--- config.mk ---
export PLATFORM = asap7
export DESIGN_NAME = uart_transmitter
export DESIGN_NICKNAME = d
export VERILOG_FILES = /design/src/rtl/uart_pkg.sv /design/src/rtl/uart_baud_gen.sv /design/src/rtl/uart_transmitter.sv
export SDC_FILE = /design/constraint.sdc
export NUM_CORES = 1
export LEC_CHECK = 0
export BUFFER_PORTS_ARGS = -buffer_cell BUFx4_ASAP7_75t_R
export CORE_MARGIN = 1
export CORE_UTILIZATION = 35
export CORNER = TC
export DETAILED_ROUTE_END_ITERATION = 8
export HOLD_SLACK_MARGIN = 15.0
export PLACE_DENSITY_LB_ADDON = 0.2
export SLEW_MARGIN = 15
export SYNTH_ARGS = -nofsm -noshare
export SYNTH_HDL_FRONTEND = slang
export SYNTH_SLANG_ARGS = --single-unit
--- constraint.sdc ---
# times in ps, capacitances in fF
create_clock -name clk -period 320 [get_ports clk]
set_input_delay 80 -clock clk [delete_from_list [all_inputs] [get_ports clk]]
set_output_delay 80 -clock clk [all_outputs]
set_load 3 [all_outputs]
--- src/rtl/uart_pkg.sv ---
// Shared UART definitions: transmit FSM states, parity codes
// and the baud divider helper used by both TX and RX.
package uart_pkg;

    localparam int PARITY_NONE = 0;
    localparam int PARITY_EVEN = 1;
    localparam int PARITY_ODD  = 2;

    typedef enum logic [2:0] {
        TX_IDLE,
        TX_START,
        TX_DATA,
        TX_PARITY,
        TX_STOP
    } uart_tx_state_t;

    // Clock cycles per bit, truncated.
    function automatic int baud_count(input int clk_freq, input int baud_rate);
        return clk_freq / baud_rate;
    endfunction

    // Counter width able to hold 0..n-1, never zero.
    function automatic int cnt_width(input int n);
        return (n > 1) ? $clog2(n) : 1;
    endfunction

endpackage

--- src/rtl/uart_baud_gen.sv ---
// Restartable bit-period tick generator: counts while enabled,
// ticks on the last cycle of each period, then wraps to zero.
module uart_baud_gen
    import uart_pkg::*;
#(
    parameter int BAUD_COUNT = 434
) (
    input  logic clk,
    input  logic reset,
    input  logic clear,
    input  logic enable,
    output logic tick
);

    localparam int CW = cnt_width(BAUD_COUNT);
    localparam logic [CW-1:0] LAST = CW'(BAUD_COUNT - 1);

    logic [CW-1:0] r_count;
    logic          w_tick;

    assign w_tick = enable && (r_count == LAST);
    assign tick   = w_tick;

    // Period counter; clear and wrap both restart the bit.
    always_ff @(posedge clk or posedge reset) begin
        if (reset) begin
            r_count <= '0;
        end else if (clear || w_tick) begin
            r_count <= '0;
        end else if (enable) begin
            r_count <= r_count + 1'b1;
        end
    end

endmodule

--- src/rtl/uart_transmitter.sv ---
// UART transmitter: valid/ready word input, serial frame out
// (start, data LSB first, optional parity, one or two stops).
module uart_transmitter
    import uart_pkg::*;
#(
    parameter int CLK_FREQ  = 50_000_000,
    parameter int BAUD_RATE = 115200,
    parameter int WIDTH     = 8,
    parameter int PARITY    = PARITY_NONE,
    parameter int STOP_BITS = 1
) (
    input  logic             clk,
    input  logic             reset,
    input  logic [WIDTH-1:0] dataIn,
    input  logic             dataInValid,
    output logic             dataInReady,
    output logic             uartTx,
    output logic             txBusy,
    output logic             txDone
);

    localparam int         BAUD_COUNT = baud_count(CLK_FREQ, BAUD_RATE);
    localparam logic [3:0] LAST_BIT   = 4'(WIDTH - 1);
    localparam logic       LAST_STOP  = 1'(STOP_BITS - 1);
    localparam logic       ODD_PAR    = (PARITY == PARITY_ODD);
    localparam logic       HAS_PAR    = (PARITY != PARITY_NONE);

    uart_tx_state_t   r_state, w_state;
    logic [WIDTH-1:0] r_shift, w_shift;
    logic             r_parity, w_parity;
    logic [3:0]       r_bit_cnt, w_bit_cnt;
    logic             r_stop_cnt, w_stop_cnt;
    logic             r_tx, w_tx;
    logic             r_ready, w_ready;
    logic             w_done;
    logic             w_tick;
    logic             w_idle;

    assign w_idle = (r_state == TX_IDLE);

    uart_baud_gen #(
        .BAUD_COUNT(BAUD_COUNT)
    ) u_baud (
        .clk   (clk),
        .reset (reset),
        .clear (w_idle),
        .enable(!w_idle),
        .tick  (w_tick)
    );

    // State and datapath registers; line idles high in reset.
    always_ff @(posedge clk or posedge reset) begin
        if (reset) begin
            r_state    <= TX_IDLE;
            r_shift    <= '0;
            r_parity   <= 1'b0;
            r_bit_cnt  <= '0;
            r_stop_cnt <= 1'b0;
            r_tx       <= 1'b1;
            r_ready    <= 1'b0;
        end else begin
            r_state    <= w_state;
            r_shift    <= w_shift;
            r_parity   <= w_parity;
            r_bit_cnt  <= w_bit_cnt;
            r_stop_cnt <= w_stop_cnt;
            r_tx       <= w_tx;
            r_ready    <= w_ready;
        end
    end

    // Frame sequencing: next state, next line level, done pulse.
    always_comb begin
        w_state    = r_state;
        w_shift    = r_shift;
        w_parity   = r_parity;
        w_bit_cnt  = r_bit_cnt;
        w_stop_cnt = r_stop_cnt;
        w_tx       = r_tx;
        w_ready    = r_ready;
        w_done     = 1'b0;
        unique case (r_state)
            TX_IDLE: begin
                w_ready = 1'b1;
                w_tx    = 1'b1;
                if (dataInValid && r_ready) begin
                    w_shift    = dataIn;
                    w_parity   = (^dataIn) ^ ODD_PAR;
                    w_ready    = 1'b0;
                    w_tx       = 1'b0;
                    w_bit_cnt  = '0;
                    w_stop_cnt = 1'b0;
                    w_state    = TX_START;
                end
            end
            TX_START: begin
                if (w_tick) begin
                    w_tx    = r_shift[0];
                    w_state = TX_DATA;
                end
            end
            TX_DATA: begin
                if (w_tick) begin
                    w_shift = {1'b0, r_shift[WIDTH-1:1]};
                    if (r_bit_cnt == LAST_BIT) begin
                        if (HAS_PAR) begin
                            w_tx    = r_parity;
                            w_state = TX_PARITY;
                        end else begin
                            w_tx    = 1'b1;
                            w_state = TX_STOP;
                        end
                    end else begin
                        w_bit_cnt = r_bit_cnt + 4'd1;
                        w_tx      = w_shift[0];
                    end
                end
            end
            TX_PARITY: begin
                if (w_tick) begin
                    w_tx    = 1'b1;
                    w_state = TX_STOP;
                end
            end
            TX_STOP: begin
                if (w_tick) begin
                    if (r_stop_cnt == LAST_STOP) begin
                        w_done  = 1'b1;
                        w_ready = 1'b1;
                        w_state = TX_IDLE;
                    end else begin
                        w_stop_cnt = 1'b1;
                    end
                end
            end
            default: begin
                w_state = TX_IDLE;
                w_tx    = 1'b1;
            end
        endcase
    end

    assign dataInReady = r_ready;
    assign uartTx      = r_tx;
    assign txBusy      = !w_idle;
    assign txDone      = w_done;

endmodule

# == Word level (Yosys, flattened, before mapping) ==
# Cells that the tools add are included.
# totals
output_inout_bits,4
reg_bits,27
in_bits,11
word_cells,71
# op_classes
n_eq_ne,15
n_reduce_logical,13
bitwise,1
n_mux,33
n_addsub,2
# ops
cell,count
3-bit 2-to-1 mux,7
9-bit 2-to-1 mux,2
8-bit 2-to-1 mux,2
8-bit case mux with 2 select lines,1
3-bit case mux with 5 select lines,1
1-bit 2-to-1 mux,13
4-bit 2-to-1 mux,3
"2-bit != test, second input constant",5
"9-bit by 1-bit adder with 9-bit output, second input constant",1
"9-bit == test, second input constant",1
3-bit AND reduction,3
"2-bit by 1-bit != test with 1-bit output, second input constant",4
4-bit case mux with 2 select lines,1
4-bit AND reduction,2
7-bit AND reduction,1
"3-bit by 2-bit == test with 1-bit output, second input constant",2
1-bit case mux with 5 select lines,1
"4-bit by 1-bit adder with 4-bit output, second input constant",1
"4-bit by 3-bit == test with 1-bit output, second input constant",1
1-bit case mux with 2 select lines,2
2-bit nonzero test,2
"3-bit by 1-bit == test with 1-bit output, second input constant",1
"3-bit == test, second input constant",1
3-bit zero test,1
other kinds (4),5

# == Longest topological paths before layout ==
# Gate-level depths: netlist of run 1.
# depth
word_depth,5
ltp_mapped,8

# == Modules after synthesis ==
# A second synthesis of run 1 with hierarchy kept.
# unflattened
hier_cells,175
hier_area_um2,26.127
# modules_own_cells
mod,cells_each,seq_area_each_um2,instances,area_per_inst_um2
uart_transmitter,130,6.444,1,18.662
uart_baud_gen,45,3.412,1,7.465

# == Worst setup path after synthesis of run 1 ==
# OpenSTA, ideal clock, no wires.
# synth_path
path_type,register to register
startpoint,register r_state[2]
endpoint,register r_bit_cnt[2]
required_ps,301.2
arrival_ps,270.6
path_buffers,1
setup_slack_ps,30.7
stages_incl_launch_ff,8
path_cell_list,DFFASRHQNx1 AND3x4 INVx6 AND4x2 AO21x2 BUFx6f AND4x1 OA22x2
# synth_between
elab_chain_cells,5
elab_cells_between_ends,10
# synth_lines
item,line_no,rtl
"start, declared",uart_transmitter.sv:28,"uart_tx_state_t r_state, w_state;"
"start signal, assigned",uart_transmitter.sv:62,r_state <= w_state;
3-bit zero test,n/a,
1-bit zero test,n/a,
net txBusy,uart_transmitter.sv:18,"output logic txBusy,"
1-bit logical AND,uart_baud_gen.sv:21,assign w_tick = enable && (r_count == LAST);
2-bit by 1-bit != test with 1-bit output (no source line),n/a,
4-bit AND reduction (no source line),n/a,
"end signal, assigned",uart_transmitter.sv:65,r_bit_cnt <= w_bit_cnt;
"end, declared",uart_transmitter.sv:31,"logic [3:0] r_bit_cnt, w_bit_cnt;"
# The timed path passes the listed nets, and every way through them passes these cells.
# A chain may end at the register's enable or synchronous reset.

# == Worst setup path after layout of run 1 ==
# layout_path
startpoint,register r_state[2]
endpoint,output port txDone
# layout_between
elab_chain_cells,5
elab_cells_between_ends,6
# layout_lines
item,line_no,rtl
3-bit zero test,n/a,
1-bit zero test,uart_transmitter.sv:47,".enable(!w_idle),"
1-bit logical AND,uart_baud_gen.sv:21,
1-bit 2-to-1 mux,uart_transmitter.sv:126,if (w_tick) begin
1-bit 2-to-1 mux (*),uart_transmitter.sv:82,unique case (r_state)
"end, declared",uart_transmitter.sv:19,output logic txDone
# Every way passes the cells marked *; elsewhere a longest branch is shown, timed or not.

==> flow_summary.json, run 1 <==
{
  "layout-drive-gt1-share": 0.359,
  "h-tree-depth": 1,
  "pre_cts_ws_ps": 30.0,
  "hold_viol_final": 0,
  "syn2layout_area_growth_pct": 21.8,
  "gr-total-overflow": 0,
  "syn_area_um2": 21.4,
  "min_from": "dataInValid",
  "setup_tns_ps": -11.4,
  "fp.dieH_um": 9.82,
  "num_rows": 28,
  "gp_congestion": 0.545,
  "cpPeakStageDelay_ps": 71,
  "coreArea_um2": 58.8,
  "synth_cells": 149,
  "yosysMostFrequentCell": "DFFASRHQNx1",
  "ys_top_cells_by_count": "26 x DFFASRHQNx1, 14 x INVx1, 14 x NAND2x1",
  "fmax_ghz": 3.02,
  "cts_hold_buf": 0,
  "rr_endpoint": "r_bit_cnt[1]",
  "drtIter0Drc": 42,
  "postSynth.asyncResetShare": 1.00,
  "synth-seq-cells": 26,
  "synthAdderAreaFrac": 0,
  "end_kind": "primary output",
  "port_buffers": 14,
  "avgRoutedWirePerCell_um": 1.47,
  "clock_latency_ps": 50,
  "yosysWarningCount": 1,
  "period_minus_slack_ps": 331,
  "critical_path_class": "reg -> out",
  "ant_nets": 0,
  "grt_pass1_wl_um": 628,
  "start_kind": "flip-flop",
  "root_buffer": "BUFx2",
  "violations": "setup timing",
  "finalCritPeriodShare": 1.04,
  "rsz0062_at_grt": "true",
  "required_ps": 240,
  "hpwlAfterDp_um": 276,
  "slew_headroom": 0.580,
  "power.leakage_nw": 20.0,
  "routed_wl_um": 368,
  "finalClockSkew_ps": 4.55,
  "n_antenna_cell": 0,
  "synth_comb_area_leader": "simple AND/OR/NAND/NOR gates",
  "first_pass_iters": 2,
  "synth-main-ff-cell": "DFFASRHQNx1",
  "clk_pin_slew_ps": 42,
  "synth_area_leaders": "DFFASRHQNx1 46%, NAND2x1 5.7%, AOI21x1 5.4%",
  "crit_chain": "AND3x4 > INVx6 > AND4x2 > AND3x1 > BUFx6f",
  "clockBufferDepth": 2,
  "tightest_slew_ps": 134,
  "yosysSeqAreaShare": 0.460,
  "reg2reg_depth": 8,
  "hp-class": "in -> reg",
  "synth.avg_cell_area_um2": 0.144,
  "yosysTopAreaCellShare": 0.460,
  "ys_types": 27,
  "cts_tree": "done",
  "grtUsageTotal": 0.0497,
  "min_path_cells": 2,
  "viasPerCell": 5.92,
  "setup_slack_ps": -11.4,
  "holdPathEnd": "r_state[0]",
  "fin_nets": 208,
  "drv_cap": 0,
  "crit_path_top_delay_cell": "DFFASRHQNx1",
  "synth_xor_area_frac": 0.0150,
  "cts_made_buffers": 3,
  "synth_top_area_cell": "DFFASRHQNx1",
  "regToRegSetupSlack_ps": 25,
  "grt_max_degree": 16,
  "cp_max_fo": 3,
  "setup_viol": 1,
  "outcome": "finished, violations left",
  "synth-simple-area-share": 0.274,
  "total_power_uw": 334,
  "rr_startpoint": "r_state[2]",
  "synth-compound-area-share": 0.182,
  "cts_sinks": 26,
  "p_per_area_nw_per_um2": 12800,
  "via_count": 1485,
  "slew_violations": 0,
  "io_pins": 15,
  "die-area_um2": 96.5,
  "irDropWorstVdd_v": 0.00248,
  "worstPathArrival_ps": 251,
  "drcViolationCount": 0,
  "start_util": 0.364,
  "grt_pass1_vias": 1378,
  "die_w_um": 9.82
}
-- kinds of logic after synthesis --
logic type      Yosys count
simple gates             63
other cells               1
buf+inv                  21
xor+xnor                  2
flops                    26
compound gates           36
-- where the power goes --
group | switching, mW | internal (mW) | total (mW)
registers | 0.0313 | 0.134 | 0.166
logic | 0.0574 | 0.0730 | 0.130
clock network | 0.0278 | 0.00987 | 0.0376
-- repair_timing --
item	in CTS	in global routing
endpoints found under the setup margin	1	1
setup buffers	2	1
resized for setup	2	0
hold endpoints to repair	0	0
pin swaps	2	1
-- state kept, by name, summed over array words and instances, names as in the netlist --
name            count
uartTx              1
r_shift             8
dataInReady         1
r_state             3
r_bit_cnt           4
u_baud.r_count      9
-- metal layers --
layer	wire length (µm)	vias to the layer above	global-route usage
M3	179	52	0.0903
M5	15	0	0.0208
M1	-	573	-
M7	0	-	0
M2	149	844	0.118
M4	23	16	0.0154
M6	0	0	0
-- cell usage in the layout (no fill, tap or decap), types with 2 or more instances in the layout --
master | Yosys | routed
AO21x1 | 8 | 8
NOR2x1 | 4 | 4
DFFASRHQNx1 | 26 | 26
AND3x1 | 10 | 10
XOR2x2 | 2 | 2
OR2x2 | 8 | 8
OR3x1 | 6 | 6
OA21x2 | 6 | 6
AND4x1 | 2 | 2
OA211x2 | 5 | 5
INVx1 | 14 | 14
AOI21x1 | 10 | 10
BUFx2 | 1 | 3
AND2x2 | 10 | 10
BUFx6f | 3 | 2
TIEHIx1 | 1 | 26
AO21x2 | 2 | 2
AND4x2 | 7 | 7
NAND2x1 | 14 | 14
BUFx3 | 2 | 9
BUFx4 | 0 | 13
OAI21x1 | 2 | 2
-- cell type report --
class                   count  area, µm²
fillers                   302       32.7
multi-input cells         101       10.1
flip-flops and latches     26       9.86
repair buffers             24       2.41
well taps                  56       1.63
tie cells                  26       1.14
inverters                  15      0.729
clock buffers               3      0.219
-- worst max-delay path by stage --
stage	start	slack [ps]	cells after the start	to
final	r_state[2]	-11	5	txDone
after global routing	r_state[2]	-20	5	txDone
after CTS	r_state[0]	-15	5	txDone
after detailed placement	r_state[2]	30	5	txDone
after global placement	r_state[2]	32	5	txDone
after floorplan	r_state[2]	31	7	r_bit_cnt[2]
-- critical path, delay by kind of cell (launching register included) --
family | cells | cell delay, ps
buffers and inverters | 2 | 29
AND/OR/NAND/NOR | 3 | 101
flip-flops | 1 | 71
-- stage by stage --
stage,cells,hold slack [ps],util,area [µm²]
4_1_cts,250,52.3,0.442,26.0
6_report,251,53.4,0.444,26.1
3_3_place_gp,245,57.6,0.435,25.6
3_5_place_dp,245,58.6,0.435,25.6
2_1_floorplan,174,55.4,-,22.5
5_1_grt,251,51.3,0.444,26.1
No activity file was read; power rests on OpenSTA's default activity.
==> inputs of run 2 (changes only) <==
--- a/config.mk
+++ b/config.mk
@@ -6,6 +6,7 @@
 export NUM_CORES = 1
 export LEC_CHECK = 0
 export BUFFER_PORTS_ARGS = -buffer_cell BUFx4_ASAP7_75t_R
+export CAP_MARGIN = 20
 export CORE_MARGIN = 1
 export CORE_UTILIZATION = 35
 export CORNER = TC
==> constraint.sdc (replaced) <==
# times in ps, capacitances in fF
create_clock -name clk -period 400 [get_ports clk]
set_input_delay 100 -clock clk [delete_from_list [all_inputs] [get_ports clk]]
set_output_delay 100 -clock clk [all_outputs]
set_load 3 [all_outputs]
==> run 2 against run 1 <==
Compared with the run above: the flow now finishes without violations; total power fell by 21%; first-iteration DRC count down 12%; final area down 2.1%; flip-flop and latch count stayed put; highest routed layer unchanged; utilization shrank 0.94 points; largest cell class unchanged.
==> flow_summary.json, run 2 (synthesis results as in run 1) <==
{
  "reg_top3": "u_baud.r_count (9), r_shift (8), r_bit_cnt (4)",
  "hpwlAfterDp_um": 273,
  "viasPerCell": 5.89,
  "drv_cap": 0,
  "via_count": 1448,
  "cts_sinks": 26,
  "start_util": 0.364,
  "slew_violations": 0,
  "cts_resized": 0,
  "cpPeakStageDelay_ps": 73,
  "gp_congestion": 0.556,
  "port_buffers": 14,
  "required_ps": 300,
  "cts_made_buffers": 3,
  "setup_viol": 0,
  "setup_tns_ps": 0,
  "crit_chain": "AND3x4 > INVx6 > AND4x2 > AND3x1 > BUFx4",
  "hold_viol_final": 0,
  "finalCritPeriodShare": 0.934,
  "fin_area_um2": 25.5,
  "die-area_um2": 96.5,
  "first_pass_iters": 2,
  "end_kind": "primary output",
  "drcViolationCount": 0,
  "drtIter0Drc": 37,
  "ant_nets": 0,
  "clock_latency_ps": 52,
  "regMostFlops": "u_baud.r_count",
  "grt_pass1_wl_um": 624,
  "fmax_ghz": 2.68,
  "crit_buf_inv": 2,
  "mostFrequentLayoutCells": "26 x DFFASRHQNx1, 26 x TIEHIx1, 14 x INVx1, 14 x NAND2x1, 14 x BUFx4",
  "cts_hold_buf": 0,
  "clockBufferDepth": 2,
  "gr-total-overflow": 0,
  "critical-path-top-delay-family": "simple AND/OR/NAND/NOR gates",
  "grt_pass1_vias": 1411,
  "grt_max_degree": 18,
  "place_inst": 241,
  "power.leakage_nw": 18.6,
  "slew_headroom": 0.623,
  "worstPathArrival_ps": 274,
  "rsz0062_at_grt": "false",
  "place_area_um2": 25.2,
  "die_w_um": 9.82,
  "root_buffer": "BUFx2",
  "n_antenna_cell": 0,
  "cp_max_fo": 9,
  "io_pins": 15,
  "h-tree-depth": 1,
  "final_cells": 246,
  "crit_path_top_delay_cell": "DFFASRHQNx1",
  "num_rows": 28,
  "largest_reg_flops": 9,
  "critical_path_class": "reg -> out",
  "clk_pin_slew_ps": 47,
  "tightest_slew_ps": 121,
  "grtUsageTotal": 0.0493,
  "irDropWorstVdd_v": 0.00187,
  "avgRoutedWirePerCell_um": 1.50,
  "routed_wl_um": 368,
  "hp-class": "reg -> reg",
  "start_kind": "flip-flop",
  "fin_nets": 202,
  "cts_setup_buffers": 0,
  "finalClockSkew_ps": 5.98,
  "outcome": "finished, final reports clean",
  "coreArea_um2": 58.8,
  "layout-drive-gt1-share": 0.342,
  "period_minus_slack_ps": 373,
  "fp.dieH_um": 9.82,
  "syn2layout_area_growth_pct": 19.2,
  "cts_tree": "done",
  "p_per_area_nw_per_um2": 10400
}
## run 2: cell count changes in the layout (fill, tap and decap cells not counted), sizes merged
| cell | change |
|---|---|
| BUF | -6 |
| INV | +1 |
## run 2: routing by layer
metal	up-vias	routed length (µm)	GRT usage	part of all wire
M1	562	-	-	-
M2	816	153	0.117	0.42
M3	54	179	0.0939	0.49
M4	16	21	0.0112	0.057
M5	0	13	0.0195	0.035
M6	0	0	0	0
M7	-	0	0	0
## run 2: worst paths after layout
check                      slack, ps           endpoint        from  cells past startpoint
setup / recovery                  27             txDone  r_state[1]                      5
hold / removal                    55         r_shift[2]  r_shift[2]                      1
setup reg to reg                  90         r_shift[0]  r_state[2]                      6
hold reg to reg                   55         r_shift[2]  r_shift[2]                      1
max in group asynchronous        254  u_baud.r_count[2]       reset                      3
min in group asynchronous         66         r_state[1]       reset                      2
## run 2: per-stage QoR
| step | hold WS (ps) | total power, mW | util | setup slack (ps) |
|---|---|---|---|---|
| detailed placement | 57.7 | 0.235 | 0.428 | 71.3 |
| CTS | 55.4 | 0.267 | 0.433 | 5.08 |
| global placement | 57.1 | 0.233 | 0.428 | 73.6 |
| floorplan | 55.4 | 0.218 | - | 92.6 |
| global route | 57.5 | 0.276 | 0.434 | 16.3 |
| finish | 55.3 | 0.265 | 0.434 | 26.5 |
## run 2: report_power, final
part | switching, mW | internal (mW)
clock network | 0.0242 | 0.00891
logic | 0.0445 | 0.0547
registers | 0.0250 | 0.107
## run 2: layout make-up
type / count / area [µm²]
Timing Repair Buffer: 18 / 1.78
Inverter: 15 / 0.729
Sequential cell: 26 / 9.86
Multi-Input combinational cell: 101 / 10.1
Clock inverter: 1 / 0.0729
Tap cell: 56 / 1.63
Tie cell: 26 / 1.14
Fill cell: 326 / 33.3
Clock buffer: 3 / 0.219
## run 2: worst register-to-register path, stage delays in order (launching register included)
cell and delay (ps):
DFFASRHQNx1 71, AND3x4 36, INVx6 11, AND4x2 27
AO21x2 41, NAND2x1 66, OA21x2 46
==> inputs of run 3 (changes only) <==
--- a/config.mk
+++ b/config.mk
@@ -12,7 +12,7 @@
 export CORNER = TC
 export DETAILED_ROUTE_END_ITERATION = 8
 export HOLD_SLACK_MARGIN = 15.0
-export PLACE_DENSITY_LB_ADDON = 0.2
+export PLACE_DENSITY = 0.58
 export SLEW_MARGIN = 15
 export SYNTH_ARGS = -nofsm -noshare
 export SYNTH_HDL_FRONTEND = slang
==> run 3 against run 2 <==
Compared with the run above: maximum frequency down 3.8%; global-route usage down 0.20 points; utilization up 0.27 points; largest cell class unchanged; critical path depth up 1; routed wire length down 1.1%; clock power up 18%; register-to-register slack worse by 18 ps; final area up 0.63%; sequential power about the same; combinational power about the same; critical path type unchanged.
==> flow_summary.json, run 3 (synthesis results as in run 1) <==
{
  "root_buffer": "BUFx2",
  "finalClockSkew_ps": 6.19,
  "cts_hold_buf": 0,
  "p_switching_uw": 93.2,
  "syn2layout_area_growth_pct": 19.9,
  "cts_sinks": 26,
  "fmax_ghz": 2.58,
  "drv_cap": 0,
  "gp_congestion": 0.519,
  "coreArea_um2": 58.8,
  "viasPerCell": 5.92,
  "grt_max_degree": 16,
  "clock_latency_ps": 51,
  "grt_pass1_vias": 1330,
  "cts_tree": "done",
  "hpwlAfterDp_um": 268,
  "clockBufferDepth": 2,
  "tightest_slew_ps": 128,
  "start_util": 0.364,
  "switching_share": 0.343,
  "routed_wl_um": 364,
  "top_layer": "M5",
  "reg_top3": "u_baud.r_count (9), r_shift (8), r_bit_cnt (4)",
  "seqPwrFrac": 0.488,
  "slew_headroom": 0.600,
  "setup_slack_ps": 11.8,
  "irDropWorstVdd_v": 0.00211,
  "hp-class": "reg -> reg",
  "hold_viol_final": 0,
  "period_minus_slack_ps": 388,
  "rsz0062_at_grt": "false",
  "h-tree-depth": 1,
  "critical_path_class": "reg -> out",
  "place_inst": 240,
  "required_ps": 300,
  "slew_violations": 0,
  "die-area_um2": 96.5,
  "die_w_um": 9.82,
  "setup_viol": 0,
  "grt_pass1_wl_um": 599,
  "mostFrequentLayoutCells": "26 x DFFASRHQNx1, 26 x TIEHIx1, 14 x INVx1, 14 x NAND2x1, 14 x BUFx4",
  "via_count": 1457,
  "pre_cts_ws_ps": 61.2,
  "avgRoutedWirePerCell_um": 1.48,
  "drtIter0Drc": 63,
  "wl_m4_um": 32,
  "ant_nets": 0,
  "intPower_uw": 178,
  "finalCritPeriodShare": 0.971,
  "regMostFlops": "u_baud.r_count",
  "layout-drive-gt1-share": 0.342,
  "largest_reg_flops": 9,
  "route.m3.wl_um": 182,
  "start_kind": "flip-flop",
  "cp_max_fo": 9,
  "n_antenna_cell": 0,
  "pwr-share-comb": 0.369,
  "grtUsageTotal": 0.0474,
  "clkPwrFrac": 0.143,
  "port_buffers": 14,
  "holdWs_ps": 54.7,
  "num_rows": 28,
  "gr-total-overflow": 0,
  "post-route-util": 0.437,
  "first_pass_iters": 2,
  "final_cells": 246,
  "p_per_area_nw_per_um2": 10600,
  "end_kind": "primary output",
  "worstPathArrival_ps": 288,
  "io_pins": 15,
  "setup_tns_ps": 0,
  "power.leakage_nw": 18.9,
  "fin_nets": 202,
  "outcome": "finished, final reports clean",
  "fp.dieH_um": 9.82,
  "clk_pin_slew_ps": 45,
  "wl_m2_um": 142,
  "drcViolationCount": 0,
  "cts_made_buffers": 3
}
run 3: changes by cell type in the layout (fill, tap and decap cells not counted), sizes merged:
| cell | change |
|---|---|
| BUF | +1 |
| INV | -1 |
run 3: layout make-up:
type | count | area (µm²)
Inverter | 15 | 0.729
Fill cell | 325 | 33.1
Timing Repair Buffer | 18 | 1.84
Sequential cell | 26 | 9.86
Multi-Input combinational cell | 101 | 10.1
Clock buffer | 4 | 0.394
Tap cell | 56 | 1.63
Tie cell | 26 | 1.14
run 3: power groups by stage:
stage | Clock, mW | Sequential, mW | Combinational (mW)
CTS | 0.0398 | 0.133 | 0.100
floorplan | 0 | 0.132 | 0.0859
global placement | 0 | 0.135 | 0.0992
global route | 0.0422 | 0.135 | 0.105
detailed placement | 0 | 0.135 | 0.100
finish | 0.0390 | 0.133 | 0.100
run 3: critical path: stages, from the launching register on:
cell and delay, ps:
DFFASRHQNx1 68, BUFx6f 25, AND3x4 33, INVx6 12, AND4x2 43, AND3x1 27, BUFx4 27
run 3: through the flow:
| step | power (mW) | instance area, µm² |
|---|---|---|
| 2_1_floorplan | 0.218 | 22.5 |
| 3_3_place_gp | 0.234 | 25.1 |
| 3_5_place_dp | 0.235 | 25.1 |
| 4_1_cts | 0.273 | 25.6 |
| 5_1_grt | 0.282 | 25.7 |
| 6_report | 0.272 | 25.7 |
run 3: metal layers:
layer	GRT usage	vias up
M7	0	-
M3	0.0983	66
M1	-	562
M2	0.105	822
M4	0.0141	7
M6	0	0
M5	0.0126	0
run 3: what timing repair did:
action	in CTS	in global routing
setup buffers	1	1
pin swaps	0	2
gates cloned	0	0
resized for setup	0	0
setup endpoints to repair	1	1
run 3: worst paths after layout:
kind                             from                 to  slack (ps)  cells past startpoint
min in group asynchronous       reset  u_baud.r_count[3]          79                      2
max                        r_state[1]             txDone          12                      6
max reg2reg                r_state[1]       r_bit_cnt[1]          71                      7
min reg2reg                r_shift[5]         r_shift[5]          55                      1
min                        r_shift[5]         r_shift[5]          55                      1
max in group asynchronous       reset       r_bit_cnt[0]         238                      3
